## src/rtl/sha256_w_sched_serializer.sv

```systemverilog
// sha256_w_sched_serializer: loads one 512-bit block and streams W0..W63 over a valid/ready handshake,
// regenerating W16..W63 from a 16-word sliding window.
module sha256_w_sched_serializer (
   input  logic         CLK,
   input  logic         RST,
   input  logic         blk_valid,
   output logic         blk_ready,
   input  logic [511:0] block_in,
   output logic         w_valid,
   input  logic         w_ready,
   output logic [31:0]  w_out,
   output logic [5:0]   w_idx,
   output logic         w_last
);
   typedef enum logic {IDLE, RUN} state_t;
   state_t state, state_nxt;
   logic [31:0] win [16];
   logic [31:0] w_new;
   logic load, beat;
   function automatic logic [31:0] sig0(input logic [31:0] x);
      return {x[6:0], x[31:7]} ^ {x[17:0], x[31:18]} ^ (x >> 3);
   endfunction
   function automatic logic [31:0] sig1(input logic [31:0] x);
      return {x[16:0], x[31:17]} ^ {x[18:0], x[31:19]} ^ (x >> 10);
   endfunction
   assign load = blk_valid && blk_ready;
   assign beat = w_valid && w_ready;
   // Window slot 0 is W[t-16]; the new word lands in slot 15 as the window shifts.
   assign w_new = sig1(win[14]) + win[9] + sig0(win[1]) + win[0];
   always_ff @(posedge CLK)
      state <= RST ? IDLE : state_nxt;
   always_comb
      state_nxt = load ? RUN : (beat && w_idx == 6'd63) ? IDLE : state;
   // blk_ready is held low while RST is asserted so no block is offered during reset.
   always_comb begin
      blk_ready = (state == IDLE) && !RST;
      w_valid   = (state == RUN);
      w_last    = (state == RUN) && (w_idx == 6'd63);
      w_out     = win[0];
   end
   always_ff @(posedge CLK) begin
      if (RST) begin
         for (int k = 0; k < 16; k++) win[k] <= '0;
         w_idx <= '0;
      end else if (load) begin
         for (int k = 0; k < 16; k++) win[k] <= block_in[511 - 32*k -: 32];
         w_idx <= '0;
      end else if (beat) begin
         for (int k = 0; k < 15; k++) win[k] <= win[k+1];
         win[15] <= w_new;
         w_idx   <= w_idx + 6'd1;
      end
   end
endmodule

```

## config.mk

```make
export PLATFORM = ihp-sg13g2
export DESIGN_NAME = sha256_w_sched_serializer
export DESIGN_NICKNAME = d
export VERILOG_FILES = /design/src/rtl/sha256_w_sched_serializer.sv
export SDC_FILE = /design/constraint.sdc
export NUM_CORES = 1
export LEC_CHECK = 0
export BUFFER_PORTS_ARGS = -buffer_cell sg13g2_buf_2
export CORE_MARGIN = 20
export CORE_UTILIZATION = 42
export DETAILED_ROUTE_END_ITERATION = 6
export GPL_ROUTABILITY_DRIVEN = 0
export GPL_TIMING_DRIVEN = 0
export PLACE_DENSITY = 0.62
export RECOVER_POWER = 100
export SKIP_LAST_GASP = 1
export SYNTH_ARGS = -nofsm -noshare
export SYNTH_HDL_FRONTEND = slang
export SYNTH_SLANG_ARGS = --single-unit
```

## constraint.sdc

```tcl
create_clock -name CLK -period 5.1 [get_ports CLK]
set_input_delay 0.255 -clock CLK [delete_from_list [all_inputs] [get_ports CLK]]
set_output_delay 0.255 -clock CLK [all_outputs]
set_load 0.01 [all_outputs]
```

## ihp-sg13g2_excerpts/config.mk

```make
# Excerpt of ihp-sg13g2/config.mk
# The design's config.mk overrides what is set with ?=.
export DONT_USE_CELLS += \
sg13g2_lgcp_1 \
sg13g2_sighold \
sg13g2_slgcp_1 \
sg13g2_dfrbp_2
export CORE_MARGIN ?= 17.5
export PLACE_DENSITY ?= 0.65
export MIN_ROUTING_LAYER    ?= Metal2
export MAX_ROUTING_LAYER    ?= Metal5
```

## ihp-sg13g2_excerpts/tech.lef

```lef
# Excerpt of ihp-sg13g2/lef/sg13g2_tech.lef
LAYER Metal1
  TYPE ROUTING ;
  DIRECTION HORIZONTAL ;
  PITCH 0.42 ;
  WIDTH 0.16 ;
END Metal1
LAYER Metal2
  TYPE ROUTING ;
  DIRECTION VERTICAL ;
  PITCH 0.48 ;
  WIDTH 0.20 ;
END Metal2
LAYER Metal3
  TYPE ROUTING ;
  DIRECTION HORIZONTAL ;
  PITCH 0.42 ;
  WIDTH 0.20 ;
END Metal3
LAYER Metal4
  TYPE ROUTING ;
  DIRECTION VERTICAL ;
  PITCH 0.48 ;
  WIDTH 0.20 ;
END Metal4
LAYER Metal5
  TYPE ROUTING ;
  DIRECTION HORIZONTAL ;
  PITCH 0.42 ;
  WIDTH 0.20 ;
END Metal5
# Excerpt of ihp-sg13g2/lef/sg13g2_stdcell.lef
SITE CoreSite
  CLASS CORE ;
  SIZE 0.48 BY 3.78 ;
END CoreSite
```

## ihp-sg13g2_excerpts/setRC.tcl

```tcl
# Excerpt of ihp-sg13g2/setRC.tcl
# Resistance in kohm and capacitance in pF, per um of wire. Final timing uses extracted values instead.
set_layer_rc -layer Metal2 -resistance 2.53519E-03 -capacitance 1.69121E-04
set_layer_rc -layer Metal3 -resistance 1.54329E-03 -capacitance 1.82832E-04
set_layer_rc -layer Metal4 -resistance 6.31424E-04 -capacitance 1.66454E-04
set_layer_rc -layer Metal5 -resistance 6.84051E-04 -capacitance 8.57431E-05
set_wire_rc -signal -resistance 2.07259E-03 -capacitance 1.73072E-04
set_wire_rc -clock -resistance 2.48603E-03 -capacitance 1.44812E-04
```

## ihp-sg13g2_excerpts/cells.lib

```liberty
/* An excerpt, not the whole library; the values are those that the flow read. It holds, for a
   selection of cell families, the type with the most instances after synthesis (run 1). Some cells
   of the worst setup path after layout (run 1) are included. Delay tables are given for some arcs
   of that path, cut to the rows and columns near its slews and loads. Of an arc's conditions, only
   those that set its delay on the path are kept. Everything else is left out. */
/* ihp-sg13g2/lib/sg13g2_stdcell_typ_1p20V_25C.lib */
library (sg13g2_stdcell_typ_1p20V_25C) {
  delay_model : table_lookup;
  capacitive_load_unit (1,pf);
  leakage_power_unit : "1pW";
  time_unit : "1ns";
  voltage_unit : "1V";
  nom_temperature : 25;
  nom_voltage : 1.2;
  operating_conditions (sg13g2_stdcell_typ_1p20V_25C) {
    process : 1;
    temperature : 25;
    voltage : 1.2;
  }
  lu_table_template (TIMING_DELAY_7x7ds1) {
    variable_1 : input_net_transition;
    variable_2 : total_output_net_capacitance;
  }
  cell (sg13g2_a22oi_1) {
    area : 10.8486;
    cell_leakage_power : 138.865;
    pin (Y) {
      direction : "output";
      function : "!((A1*A2)+(B1*B2))";
      timing () {
        related_pin : "A1";
        timing_sense : negative_unate;
        timing_type : combinational;
        when : "(A2 * B1)";
        cell_fall (TIMING_DELAY_7x7ds1) {
          index_1 ("0.174, 0.3294");
          index_2 ("0.001, 0.0234, 0.039");
          values ( \
            "0.0964667, 0.219119, 0.286968", \
            "0.125164, 0.278817, 0.357611" \
          );
        }
      }
    }
    pin (A1) {
      direction : "input";
      capacitance : 0.00310361;
      rise_capacitance : 0.00308057;
      fall_capacitance : 0.00312665;
    }
    pin (A2) {
      direction : "input";
      capacitance : 0.00309569;
      rise_capacitance : 0.00314706;
      fall_capacitance : 0.00304433;
    }
    pin (B1) {
      direction : "input";
      capacitance : 0.00303787;
      rise_capacitance : 0.00317505;
      fall_capacitance : 0.0029007;
    }
    pin (B2) {
      direction : "input";
      capacitance : 0.00301539;
      rise_capacitance : 0.00307879;
      fall_capacitance : 0.002952;
    }
  }
  cell (sg13g2_and2_1) {
    area : 9.072;
    pin (X) {
      direction : "output";
      function : "(A*B)";
      timing () {
        related_pin : "B";
        timing_sense : positive_unate;
        timing_type : combinational;
        cell_rise (TIMING_DELAY_7x7ds1) {
          index_1 ("0.174, 0.3294");
          index_2 ("0.001, 0.0234");
          values ( \
            "0.12286, 0.19369", \
            "0.153264, 0.226618" \
          );
        }
      }
    }
    pin (A) {
      direction : "input";
      capacitance : 0.00254256;
      rise_capacitance : 0.00254437;
      fall_capacitance : 0.00254074;
    }
    pin (B) {
      direction : "input";
      capacitance : 0.00253612;
      rise_capacitance : 0.0025895;
      fall_capacitance : 0.00248274;
    }
  }
  cell (sg13g2_buf_1) {
    area : 7.2576;
    cell_leakage_power : 110.317;
    pin (X) {
      direction : "output";
      function : "A";
    }
    pin (A) {
      direction : "input";
      capacitance : 0.00226339;
      rise_capacitance : 0.00229273;
      fall_capacitance : 0.00223405;
    }
  }
  cell (sg13g2_buf_4) {
    area : 14.5152;
    pin (X) {
      direction : "output";
      function : "A";
      timing () {
        related_pin : "A";
        timing_sense : positive_unate;
        timing_type : combinational;
        cell_fall (TIMING_DELAY_7x7ds1) {
          index_1 ("0.0186, 0.0966, 0.174");
          index_2 ("0.001, 0.0936, 0.156");
          values ( \
            "0.0624446, 0.126646, 0.162059", \
            "0.0998451, 0.165055, 0.200625", \
            "0.124525, 0.191821, 0.227359" \
          );
        }
      }
    }
    pin (A) {
      direction : "input";
      capacitance : 0.00370215;
      rise_capacitance : 0.0038592;
      fall_capacitance : 0.00354511;
    }
  }
  cell (sg13g2_dfrbpq_1) {
    area : 48.9888;
    cell_leakage_power : 510.516;
    pin (Q) {
      direction : "output";
      function : "IQ";
    }
    pin (CLK) {
      direction : "input";
      capacitance : 0.00276968;
      rise_capacitance : 0.00296935;
      fall_capacitance : 0.00253673;
    }
    pin (D) {
      direction : "input";
      capacitance : 0.00141962;
      rise_capacitance : 0.00140953;
      fall_capacitance : 0.00142972;
    }
    pin (RESET_B) {
      direction : "input";
      capacitance : 0.00508666;
      rise_capacitance : 0.00509659;
      fall_capacitance : 0.00507838;
    }
    ff (IQ,IQN) {
      clear : "RESET_B'";
      clocked_on : "CLK";
      next_state : "D";
    }
  }
  cell (sg13g2_inv_1) {
    area : 5.4432;
    cell_leakage_power : 63.0032;
    pin (Y) {
      direction : "output";
      function : "!(A)";
    }
    pin (A) {
      direction : "input";
      capacitance : 0.00286745;
      rise_capacitance : 0.0029192;
      fall_capacitance : 0.00281571;
    }
  }
  cell (sg13g2_nand2_1) {
    area : 7.2576;
    pin (Y) {
      direction : "output";
      function : "!(A*B)";
      timing () {
        related_pin : "B";
        timing_sense : negative_unate;
        timing_type : combinational;
        cell_fall (TIMING_DELAY_7x7ds1) {
          index_1 ("0.0966, 0.174, 0.3294");
          index_2 ("0.001, 0.0234");
          values ( \
            "0.0596944, 0.16506", \
            "0.0739712, 0.196359", \
            "0.0923331, 0.247586" \
          );
        }
      }
    }
    pin (A) {
      direction : "input";
      capacitance : 0.00288593;
      rise_capacitance : 0.00292764;
      fall_capacitance : 0.00284422;
    }
    pin (B) {
      direction : "input";
      capacitance : 0.00297812;
      rise_capacitance : 0.00309603;
      fall_capacitance : 0.0028602;
    }
  }
  cell (sg13g2_or3_1) {
    area : 12.7008;
    pin (X) {
      direction : "output";
      function : "(A+B+C)";
      timing () {
        related_pin : "A";
        timing_sense : positive_unate;
        timing_type : combinational;
        cell_fall (TIMING_DELAY_7x7ds1) {
          index_1 ("0.0186, 0.0966");
          index_2 ("0.001, 0.0234");
          values ( \
            "0.132965, 0.207909", \
            "0.159973, 0.235072" \
          );
        }
      }
    }
    pin (A) {
      direction : "input";
      capacitance : 0.00259423;
      rise_capacitance : 0.00260481;
      fall_capacitance : 0.00258366;
    }
    pin (B) {
      direction : "input";
      capacitance : 0.00252763;
      rise_capacitance : 0.00256438;
      fall_capacitance : 0.00249088;
    }
    pin (C) {
      direction : "input";
      capacitance : 0.00240308;
      rise_capacitance : 0.00249939;
      fall_capacitance : 0.00230678;
    }
  }
  cell (sg13g2_xnor2_1) {
    area : 14.5152;
    cell_leakage_power : 194.767;
    pin (Y) {
      direction : "output";
      function : "!(A^B)";
    }
    pin (A) {
      direction : "input";
      capacitance : 0.00562179;
      rise_capacitance : 0.00565498;
      fall_capacitance : 0.0055886;
    }
    pin (B) {
      direction : "input";
      capacitance : 0.00508831;
      rise_capacitance : 0.00510961;
      fall_capacitance : 0.00506701;
    }
  }
}
```

# Word-level counts from Yosys, hierarchy flattened

Memories as Yosys holds them, arrays and structs flattened.
Cells that the tools add are included.

Multiplexer cells: 43
Bitwise operators: 37
Equality and inequality tests: 1
Add/subtract/negate cells: 4
Reductions and logical operators: 8

Operator list:

| kind                  | number |
|---|---|
| $mux W32              | 32 |
| $add A32 B32 Y32      | 3 |
| $xor A32 B32 Y32      | 2 |
| $or A1 B1 Y1          | 32 |
| $xor A32 B22 Y32      | 1 |
| $xor A32 B29 Y32      | 1 |
| $mux W1               | 11 |
| $add A6 B1 Y6 const B | 1 |
| $eq A6 B6 Y1 const B  | 1 |
| $logic_and A1 B1 Y1   | 5 |
| $reduce_bool A2 Y1    | 1 |
| $reduce_or A2 Y1      | 1 |
| $logic_not A1 Y1      | 1 |
| $not A1 Y1            | 1 |

Bits in registers: 7
Memories: 1
Logic and storage cells: 96
Output and inout bits: 41
Memory bits (writable): 512
Input bits: 516

Memory list:

| name | depth | bits a word | rd ports | clocked after memory_dff | wr ports | RTL line | RTL |
|---|---|---|---|---|---|---|---|
| win  | 16    | 32          | 16       | 0                        | 16       | 17       | `logic [31:0] win [16];` |

# Longest topological paths before layout

Gate-level depths: netlist (run 1).

Word-level depth: 8
Gate-level depth with buffers: 28
Depth with buffers taken out: 21

# Worst setup path after synthesis (run 1)

OpenSTA, ideal clock, no wires.

Path type: register -> register
From: mem win[1][19]
To: mem win[15][31]
Clock period less this slack: 3561 ps
Path slack: 1539 ps
Data required time: 4984 ps
Library setup time: 116 ps
Arrival time: 3445 ps
Cell stages (with the launch flop): 28
Buffers on the path: 6
Cells stage by stage: dfrbpq_1 -> buf_8 -> xnor2_1 -> xnor2_1 -> xnor2_1 -> mux2_2 -> nand4_1 -> buf_4 -> a21oi_1 -> or3_1 -> nand3b_1 -> a221oi_1 -> o21ai_1 -> buf_4 -> a221oi_1 -> o21ai_1 -> a221oi_1 -> a22oi_1 -> buf_4 -> or3_1 -> buf_4 -> a221oi_1 -> and2_1 -> buf_8 -> a21oi_2 -> a21o_1 -> a221oi_1 -> or4_1

RTL lines:

| what        | RTL line |
|---|---|
| from (decl) | 17 |

# Cells and area after synthesis (run 1), for the excerpt's cell types

Instances and area:

| cell type                     | number | total area (µm²) |
|---|---|---|
| dfrbpq_1                      | 519    | 25425.2 |
| inv_1                         | 366    | 1992.2 |
| a22oi_1                       | 357    | 3873.0 |
| buf_1                         | 323    | 2344.2 |
| xnor2_1                       | 248    | 3599.8 |
| and2_1                        | 158    | 1433.4 |
| nand2_1                       | 152    | 1103.2 |
| or3_1                         | 10     | 127.0 |
| buf_4                         | 8      | 116.1 |
| types not in the excerpt (25) | 1378   | 15446.0 |
| total                         | 3519   | 55460.0 |

# Slew, load and delay along the final worst setup path (run 1)

With extracted wires. A load is pins plus wire; the timer also models wire resistance, so a delay can differ from the table's value at that load.

Path type: register -> register
Launch clock arrival: 0.3661 ns

Arcs:

| cell type      | timing arc | edges        | wire delay to the input (ns) | input slew (ns) | load (pF) | cell delay (ns) |
|---|---|---|---|---|---|---|
| dfrbpq_1       | CLK -> Q   | rise -> rise | 0.0000                       | 0.0240          | 0.0032    | 0.1655 |
| buf_2          | A -> X     | rise -> rise | 0.0000                       | 0.0252          | 0.0861    | 0.1808 |
| xnor2_1        | A -> Y     | rise -> rise | 0.0071                       | 0.1817          | 0.0130    | 0.1794 |
| xnor2_1        | A -> Y     | rise -> rise | 0.0001                       | 0.1434          | 0.0164    | 0.1903 |
| xnor2_1        | A -> Y     | rise -> rise | 0.0002                       | 0.1659          | 0.0228    | 0.2393 |
| nor4_1         | C -> Y     | rise -> fall | 0.0003                       | 0.2173          | 0.0036    | 0.0940 |
| nor3_1         | A -> Y     | fall -> rise | 0.0000                       | 0.0678          | 0.0180    | 0.2443 |
| nand2_1        | A -> Y     | rise -> fall | 0.0002                       | 0.2532          | 0.0039    | 0.0947 |
| a21oi_1        | A2 -> Y    | fall -> rise | 0.0000                       | 0.0710          | 0.0139    | 0.1514 |
| o21ai_1        | A2 -> Y    | rise -> fall | 0.0002                       | 0.1402          | 0.0034    | 0.0820 |
| buf_1          | A -> X     | fall -> fall | 0.0000                       | 0.0470          | 0.0318    | 0.1385 |
| a221oi_1       | A1 -> Y    | fall -> rise | 0.0011                       | 0.1042          | 0.0124    | 0.2407 |
| [4 not listed] | --         | --           | --                           | --              | --        | -- |
| a221oi_1       | A1 -> Y    | fall -> rise | 0.0000                       | 0.0765          | 0.0179    | 0.2798 |
| a22oi_1        | A1 -> Y    | rise -> fall | 0.0003                       | 0.2811          | 0.0052    | 0.1429 |
| buf_4          | A -> X     | fall -> fall | 0.0000                       | 0.0986          | 0.0151    | 0.1104 |
| or3_1          | A -> X     | fall -> fall | 0.0001                       | 0.0287          | 0.0044    | 0.1479 |
| buf_4          | A -> X     | fall -> fall | 0.0000                       | 0.0382          | 0.0162    | 0.0824 |
| a221oi_1       | B2 -> Y    | fall -> rise | 0.0002                       | 0.0273          | 0.0183    | 0.2647 |
| and2_1         | B -> X     | rise -> rise | 0.0003                       | 0.2844          | 0.0090    | 0.1705 |
| buf_8          | A -> X     | rise -> rise | 0.0000                       | 0.0535          | 0.0141    | 0.0780 |
| a21o_1         | A2 -> X    | rise -> rise | 0.0001                       | 0.0221          | 0.0149    | 0.1299 |
| xnor2_1        | A -> Y     | rise -> rise | 0.0001                       | 0.0735          | 0.0238    | 0.2109 |
| nand2_1        | B -> Y     | rise -> fall | 0.0008                       | 0.2193          | 0.0224    | 0.2050 |
| a22oi_1        | B1 -> Y    | fall -> rise | 0.0007                       | 0.1653          | 0.0027    | 0.1174 |

Arrival time: 4.8852 ns
Data required time: 5.3338 ns
Path slack: 0.4486 ns

==> summary.md, run 1 <==
| Metric | Value |
|---|---|
| Status | finished, violations left |
| Violated checks | fanout limit |
| Min-delay src | block_in[211] |
| Max-fanout violation count | 1 |
| Vias in the first global route | 29,200 |
| CTS tree | built |
| Final net count | 5,486 |
| Max-slew violations | 0 |
| Global routing's busiest layer | Metal2 |
| Vias | around 29,000 |
| Ports | ~560 |
| Max Freq | 215 MHz |
| Max-Cap Viols | 0 |
| DR WL Metal4 | 7630 um |
| Cell variety after synth | 34 |
| R2r startpoint | win[14][18] |
| Startpoint types | flip-flop |
| Reg-to-reg slack, setup | 450 ps |
| Metal4 usage | 0.00238 |
| Largest net degree at the start of global routing | 17 |
| Cell Pwr Density | 183 nW/um^2 |
| Post-Route WL | 180,000 um |
| Register area share after synthesis | 0.458 |
| Most frequent cells in the layout | buf_1, buf_2, dfrbpq_1, tiehi, inv_1 |
| First DRT Iteration DRCs | 2,193 |
| Hold Fails Final Rpt | 0 |
| Die W | 403 um |
| Leakage power total | between 4 and 5 uW |
| Initial Util | 0.426 |
| Total negative setup slack | 0 ps |
| Diodes inserted | 0 |
| Total power draw | 13,100 uW |
| Total GRT Usage | 0.138 |
| Reg2reg end | win[15][29] |
| Final Skew | about 50 ps |
| Total CTS buffers | 82 |
| Wl on Metal2 | 86,500 um |
| Worst hold path type | input port to flip-flop |
| CP Data Required Time | 5330 ps |
| VDD IR max | 7500 uV |
| Area of all placed cells without fillers | about 71,000 sq um |
| Mapped cell area | between 50,000 and 60,000 sq um |
| RSZ-0062 raised after global routing | false |
| Synth Warn # | 1 |
| Total grt overflow | 0 |
| Metal2 Resource Use GR | 0.317 |
| Hold WS | 128 ps |
| Die height | 403 um |
| Clock-pin slew on the worst setup and hold paths | 30 ps |
| #FFs+latches synth | 519 |
| Hpwl dp | 152,000 um |
| Die Footprint | 163,000 sq um |
| Slew margin rel. | 0.829 |
| Slew @ Worst Pin | 428 ps |
| CP Max Fanout | 6 |
| DR WL Metal3 | 85,100 um |
| Post-synth top area cell | dfrbpq_1 |
| Initial antenna violation count | 0 |
| Post-synth top area share | 0.458 |
| Routed WL per cell | ~36 um |
| First-pass GRT wire length | ~250,000 um |
| Hold path depth | 3 |
| Vias per cell | ~5.9 |
| Metal3 usage | 0.239 |
| WS Path Type | flip-flop to flip-flop |
| Core Area | 130,000 sq um |
| CTS sink cnt | between 500 and 600 |
| Ys flop type | dfrbpq_1 |
| R2R depth | 27 |
| CP Data Arrival Time | about 4900 ps |
| Row cnt | 95 |
| Syn avg cell area | approximately 16 sq um |
| Hold EP | win[9][19] |
| Post-Place Cell Area | 65,800 sq um |
| Tap Count | 0 |
| H-tree lvl count | 4 |
| Setup crit end kind | flip-flop |
| Final min period | 4650 ps |
| Synth top area cells | dfrbpq_1, a22oi_1, mux2_1, xnor2_1, a21o_1 |
| Residual DRC | 0 |
| Synthesized netlist cell count | 3,519 |
| Final setup viols | 0 |
| Max clock buf depth | 3 |
| Fillers | about 7,500 |
| Antenna Violating Nets Remaining | 0 |
| Skew-Pair Late Insertion Delay | 370 ps |
| CTS Root Cell | buf_16 |
| Area Growth Syn to Fin | 28.8% |
| Share of layout cells above drive strength 1 | 0.131 |
| Most common cell after layout, fill and taps aside | buf_1 |
| Period utilization | 0.912 |
| TritonRoute pass-1 iters | 5 |
| IO buf count | 553 |
## kinds of logic after synthesis
group | Yosys count | share of synthesized area
buffers and inverters | 730 | 0.0870
other | 1 | 0.000131
flip-flops | 519 | 0.458
XOR/XNOR | 288 | 0.0754
AND/OR/NAND/NOR | 734 | 0.115
AO/OA/AOI/OAI | 1045 | 0.198
multiplexers | 202 | 0.0661
## worst max-delay path by stage
stage | startpoint | endpoint | cells past startpoint
global route | win[14][19] | win[15][29] | 26
global placement | win[14][25] | win[15][29] | 25
detailed placement | win[14][19] | win[15][29] | 27
CTS | win[14][19] | win[15][29] | 27
floorplan | win[1][19] | win[15][31] | 27
finish | win[14][18] | win[15][29] | 27
## per-layer routing
layer	vias to the layer above	part of all wire
Metal1	14800	-
Metal4	39	0.042
Metal3	953	0.47
Metal5	-	0.0051
Metal2	13600	0.48
## through the flow
step                cells  setup WS, ps   util
global placement     4590           682  0.493
detailed placement   4805           622  0.505
global route         4984           127  0.548
CTS                  4903           607  0.539
floorplan            4037          1540      -
finish               4984           449  0.548
## worst max-delay path: stages, from the launching register on
cell,delay [ps]
dfrbpq_1,170
buf_2,180
xnor2_1,180
xnor2_1,190
xnor2_1,240
nor4_1,90
nor3_1,240
nand2_1,90
a21oi_1,150
o21ai_1,80
buf_1,140
a221oi_1,240
o21ai_1,110
buf_4,110
a221oi_1,220
o21ai_1,120
a221oi_1,280
a22oi_1,140
buf_4,110
or3_1,150
buf_4,80
a221oi_1,260
and2_1,170
buf_8,80
a21o_1,130
xnor2_1,210
nand2_1,200
a22oi_1,120
## synthesized netlist by cell type, drive strengths merged, types with 10 or more instances
library cell  number
or2               13
mux2             202
buf              364
nand2b            21
a21o             198
and2             158
nor3             193
o21ai            236
nand3             22
inv              366
nand2            153
or3               10
xnor2            248
and3              11
nand4             19
a21oi            231
a22oi            357
dfrbpq           519
xor2              40
nor2             111
a221oi            23
## flip-flops by register name, indices dropped and copies added, names as in the netlist
signal,cells
w_valid,1
win,512
w_idx,6
## power breakdown
group	internal [uW]	switching, uW
logic	1150	1730
registers	5930	120
clock network	2760	1370
## layout make-up
class | count | area [sq um] | share of cell area
tie | 519 | 3770 | 0.0527
multi-input combinational | 2269 | 25200 | 0.353
sequential | 519 | 25400 | 0.356
clock buffer | 97 | 4400 | 0.0616
inverter | 366 | 1990 | 0.0279
timing repair buffer | 849 | 7830 | 0.110
buffer | 364 | 2830 | 0.0396
clock inverter | 1 | 5.44 | 0.0000762
## what timing repair did
action / 4_1_cts / 5_1_grt
hold buffers: 0 / 81
gates resized for setup: 0 / 0
hold endpoints to repair: 0 / 81
setup buffers: 0 / 0
(Power assumes the default switching activity.)
==> inputs of run 2 (changes only) <==
--- a/config.mk
+++ b/config.mk
@@ -13,6 +13,7 @@
 export GPL_TIMING_DRIVEN = 0
 export PLACE_DENSITY = 0.62
 export RECOVER_POWER = 100
+export REMOVE_ABC_BUFFERS = 1
 export SKIP_LAST_GASP = 1
 export SYNTH_ARGS = -nofsm -noshare
 export SYNTH_HDL_FRONTEND = slang
==> run 2 against run 1 <==
The flow still finishes with violations (fanout limit); setup slack worse by 30 ps; global-route usage fell by 1.5 points; clock power hardly changed; power decreased by 2.3%; sequential share of layout area up 1.2 points; wire length shrank 11%; maximum frequency is 0.64% lower; clock skew shrank 15 ps; cell area decreased by 3.2%; die area did not move; critical path type unchanged; largest power group unchanged.
==> summary.md, run 2 (synthesis results as in run 1) <==
| Metric | Value |
|---|---|
| Worst slack, placed | 350 ps |
| Slowest stage cell, crit path | dfrbpq_1 |
| Max Freq | 214 MHz |
| Skew-Pair Late Insertion Delay | 370 ps |
| Leakage power total | 4.19 uW |
| Hold path depth | 3 |
| Startpoint types | flip-flop |
| WS Path Type | flip-flop to flip-flop |
| Top reg by flops | win |
| Initial Util | 0.426 |
| CP Data Required Time | 5340 ps |
| Hold Fails Final Rpt | 0 |
| Largest net degree at the start of global routing | 17 |
| Most common cell on crit path | a221oi_1 |
| First DRT Iteration DRCs | 1,485 |
| Area Growth Syn to Fin | 24.7% |
| Routed WL per cell | approximately 34 um |
| Cell Pwr Density | 184 nW/um^2 |
| First-pass GRT wire length | roughly 230,000 um |
| Hold WS | 130 ps |
| Period utilization | 0.918 |
| Row cnt | 95 |
| Status | finished, violations left |
| RSZ-0062 raised after global routing | false |
| CP Data Arrival Time | roughly 4900 ps |
| Area of all placed cells without fillers | a little under 70,000 sq um |
| Final Skew | between 30 and 40 ps |
| Post_cts resized | 0 |
| Violated checks | fanout limit |
| Die height | 403 um |
| Max-slew violations | 0 |
| Final min period | around 4700 ps |
| Die W | 403 um |
| Total CTS buffers | a little over 80 |
| Cells along the critical path | xnor2_1 -> xnor2_1 -> xnor2_1 -> nor4_1 -> nor3_2 -> nand2_1 -> a21oi_1 -> o21ai_1 -> a221oi_1 -> o21ai_1 -> buf_8 -> a221oi_1 -> o21ai_1 -> a221oi_1 -> a22oi_1 -> or4_1 -> a221oi_1 -> buf_1 -> and2_1 -> a21oi_1 -> a21o_1 -> a221oi_1 -> or4_1 |
| Final setup viols | 0 |
| Most frequent cells in the layout | dfrbpq_1, tiehi, buf_2 |
| Vias | between 20,000 and 30,000 |
| TritonRoute pass-1 iters | 5 |
| Crit-path max cell delay | 340 ps |
| Worst hold path type | input port to flip-flop |
| Max reg flops | 512 |
| CTS sink cnt | 519 |
| Max-fanout violation count | 1 |
| CTS tree | built |
| H-tree lvl count | 4 |
| Residual DRC | 0 |
| Core Area | 130,000 sq um |
| VDD IR max | 6770 uV |
| Antenna Violating Nets Remaining | 0 |
| Setup WS post-layout | 419 ps |
| Max-Cap Viols | 0 |
| Post-Route WL | 160,000 um |
| Ports | approximately 560 |
| Max clock buf depth | 3 |
| Die Footprint | 163,000 sq um |
| Setup crit end kind | flip-flop |
| Slew margin rel. | 0.854 |
| Initial antenna violation count | 1 |
| Vias per cell | 5.85 |
| CP Max Fanout | 6 |
| R2R depth | 23 |
| Share of layout cells above drive strength 1 | 0.131 |
| IO buf count | 556 |
| Tap Count | 0 |
| Diodes inserted | 0 |
| Slew @ Worst Pin | 365 ps |
| CTS Root Cell | buf_16 |
| Final net count | 5,233 |
| Total GRT Usage | 0.124 |
| Total grt overflow | 0 |
| Clock-pin slew on the worst setup and hold paths | 30 ps |
| Vias in the first global route | about 28,000 |
| Post-Place Cell Area | 64,000 sq um |
| Hpwl dp | 131,000 um |
[run 2: what timing repair did]
item | CTS | global route
setup buffers | 0 | 5
endpoints found under the setup margin | 0 | 3
endpoints found under the hold margin | 8 | 43
hold buffers | 8 | 42
[run 2: cell type report]
class / instances / area (sq um)
Tie cell: 519 / 3770
Sequential cell: 519 / 25400
Multi-Input combinational cell: 2269 / 25200
Clock buffer: 97 / 4400
Fill cell: 7502 / 61100
Inverter: 366 / 1990
Clock inverter: 1 / 5.44
Timing Repair Buffer: 960 / 8370
[run 2: layer usage]
layer	share of wire	wire [um]	up-vias	GRT usage
Metal5	0.000031	5	-	0
Metal4	0.033	5250	4	0.00335
Metal3	0.47	74700	581	0.209
Metal2	0.50	80000	12700	0.290
Metal1	-	-	14300	-
[run 2: final timing paths]
| path | from | endpoint | slack (ps) |
|---|---|---|---|
| setup / recovery | win[14][18] | win[15][31] | 420 |
| hold / removal | block_in[494] | win[0][14] | 130 |
| setup reg to reg | win[14][18] | win[15][31] | 420 |
| hold reg to reg | win[15][21] | win[15][21] | 300 |
[run 2: critical path, delay by kind of cell (launching register included)]
| kind | cells | cell delay, ps |
|---|---|---|
| DFF | 1 | 340 |
| xor gates and xnor gates | 3 | 730 |
| AOI/OAI and AO/OA | 12 | 2350 |
| and+or+nand+nor | 6 | 850 |
| buffers and inverters | 2 | 260 |
[run 2: metrics by stage]
step	setup TNS, ps	utilization	cells	power, uW
after global routing	0	0.531	4731	13200
after global placement	-9913620	0.472	4229	8910
after detailed placement	0	0.491	4578	8570
after CTS	0	0.526	4684	12700
final	0	0.531	4731	12800
after floorplan	-4584160	-	3673	8010
[run 2: power breakdown]
part	total [uW]	switching, uW	internal (uW)
clock network	4140	1380	2760
registers	6130	193	5930
logic	2490	1440	1040
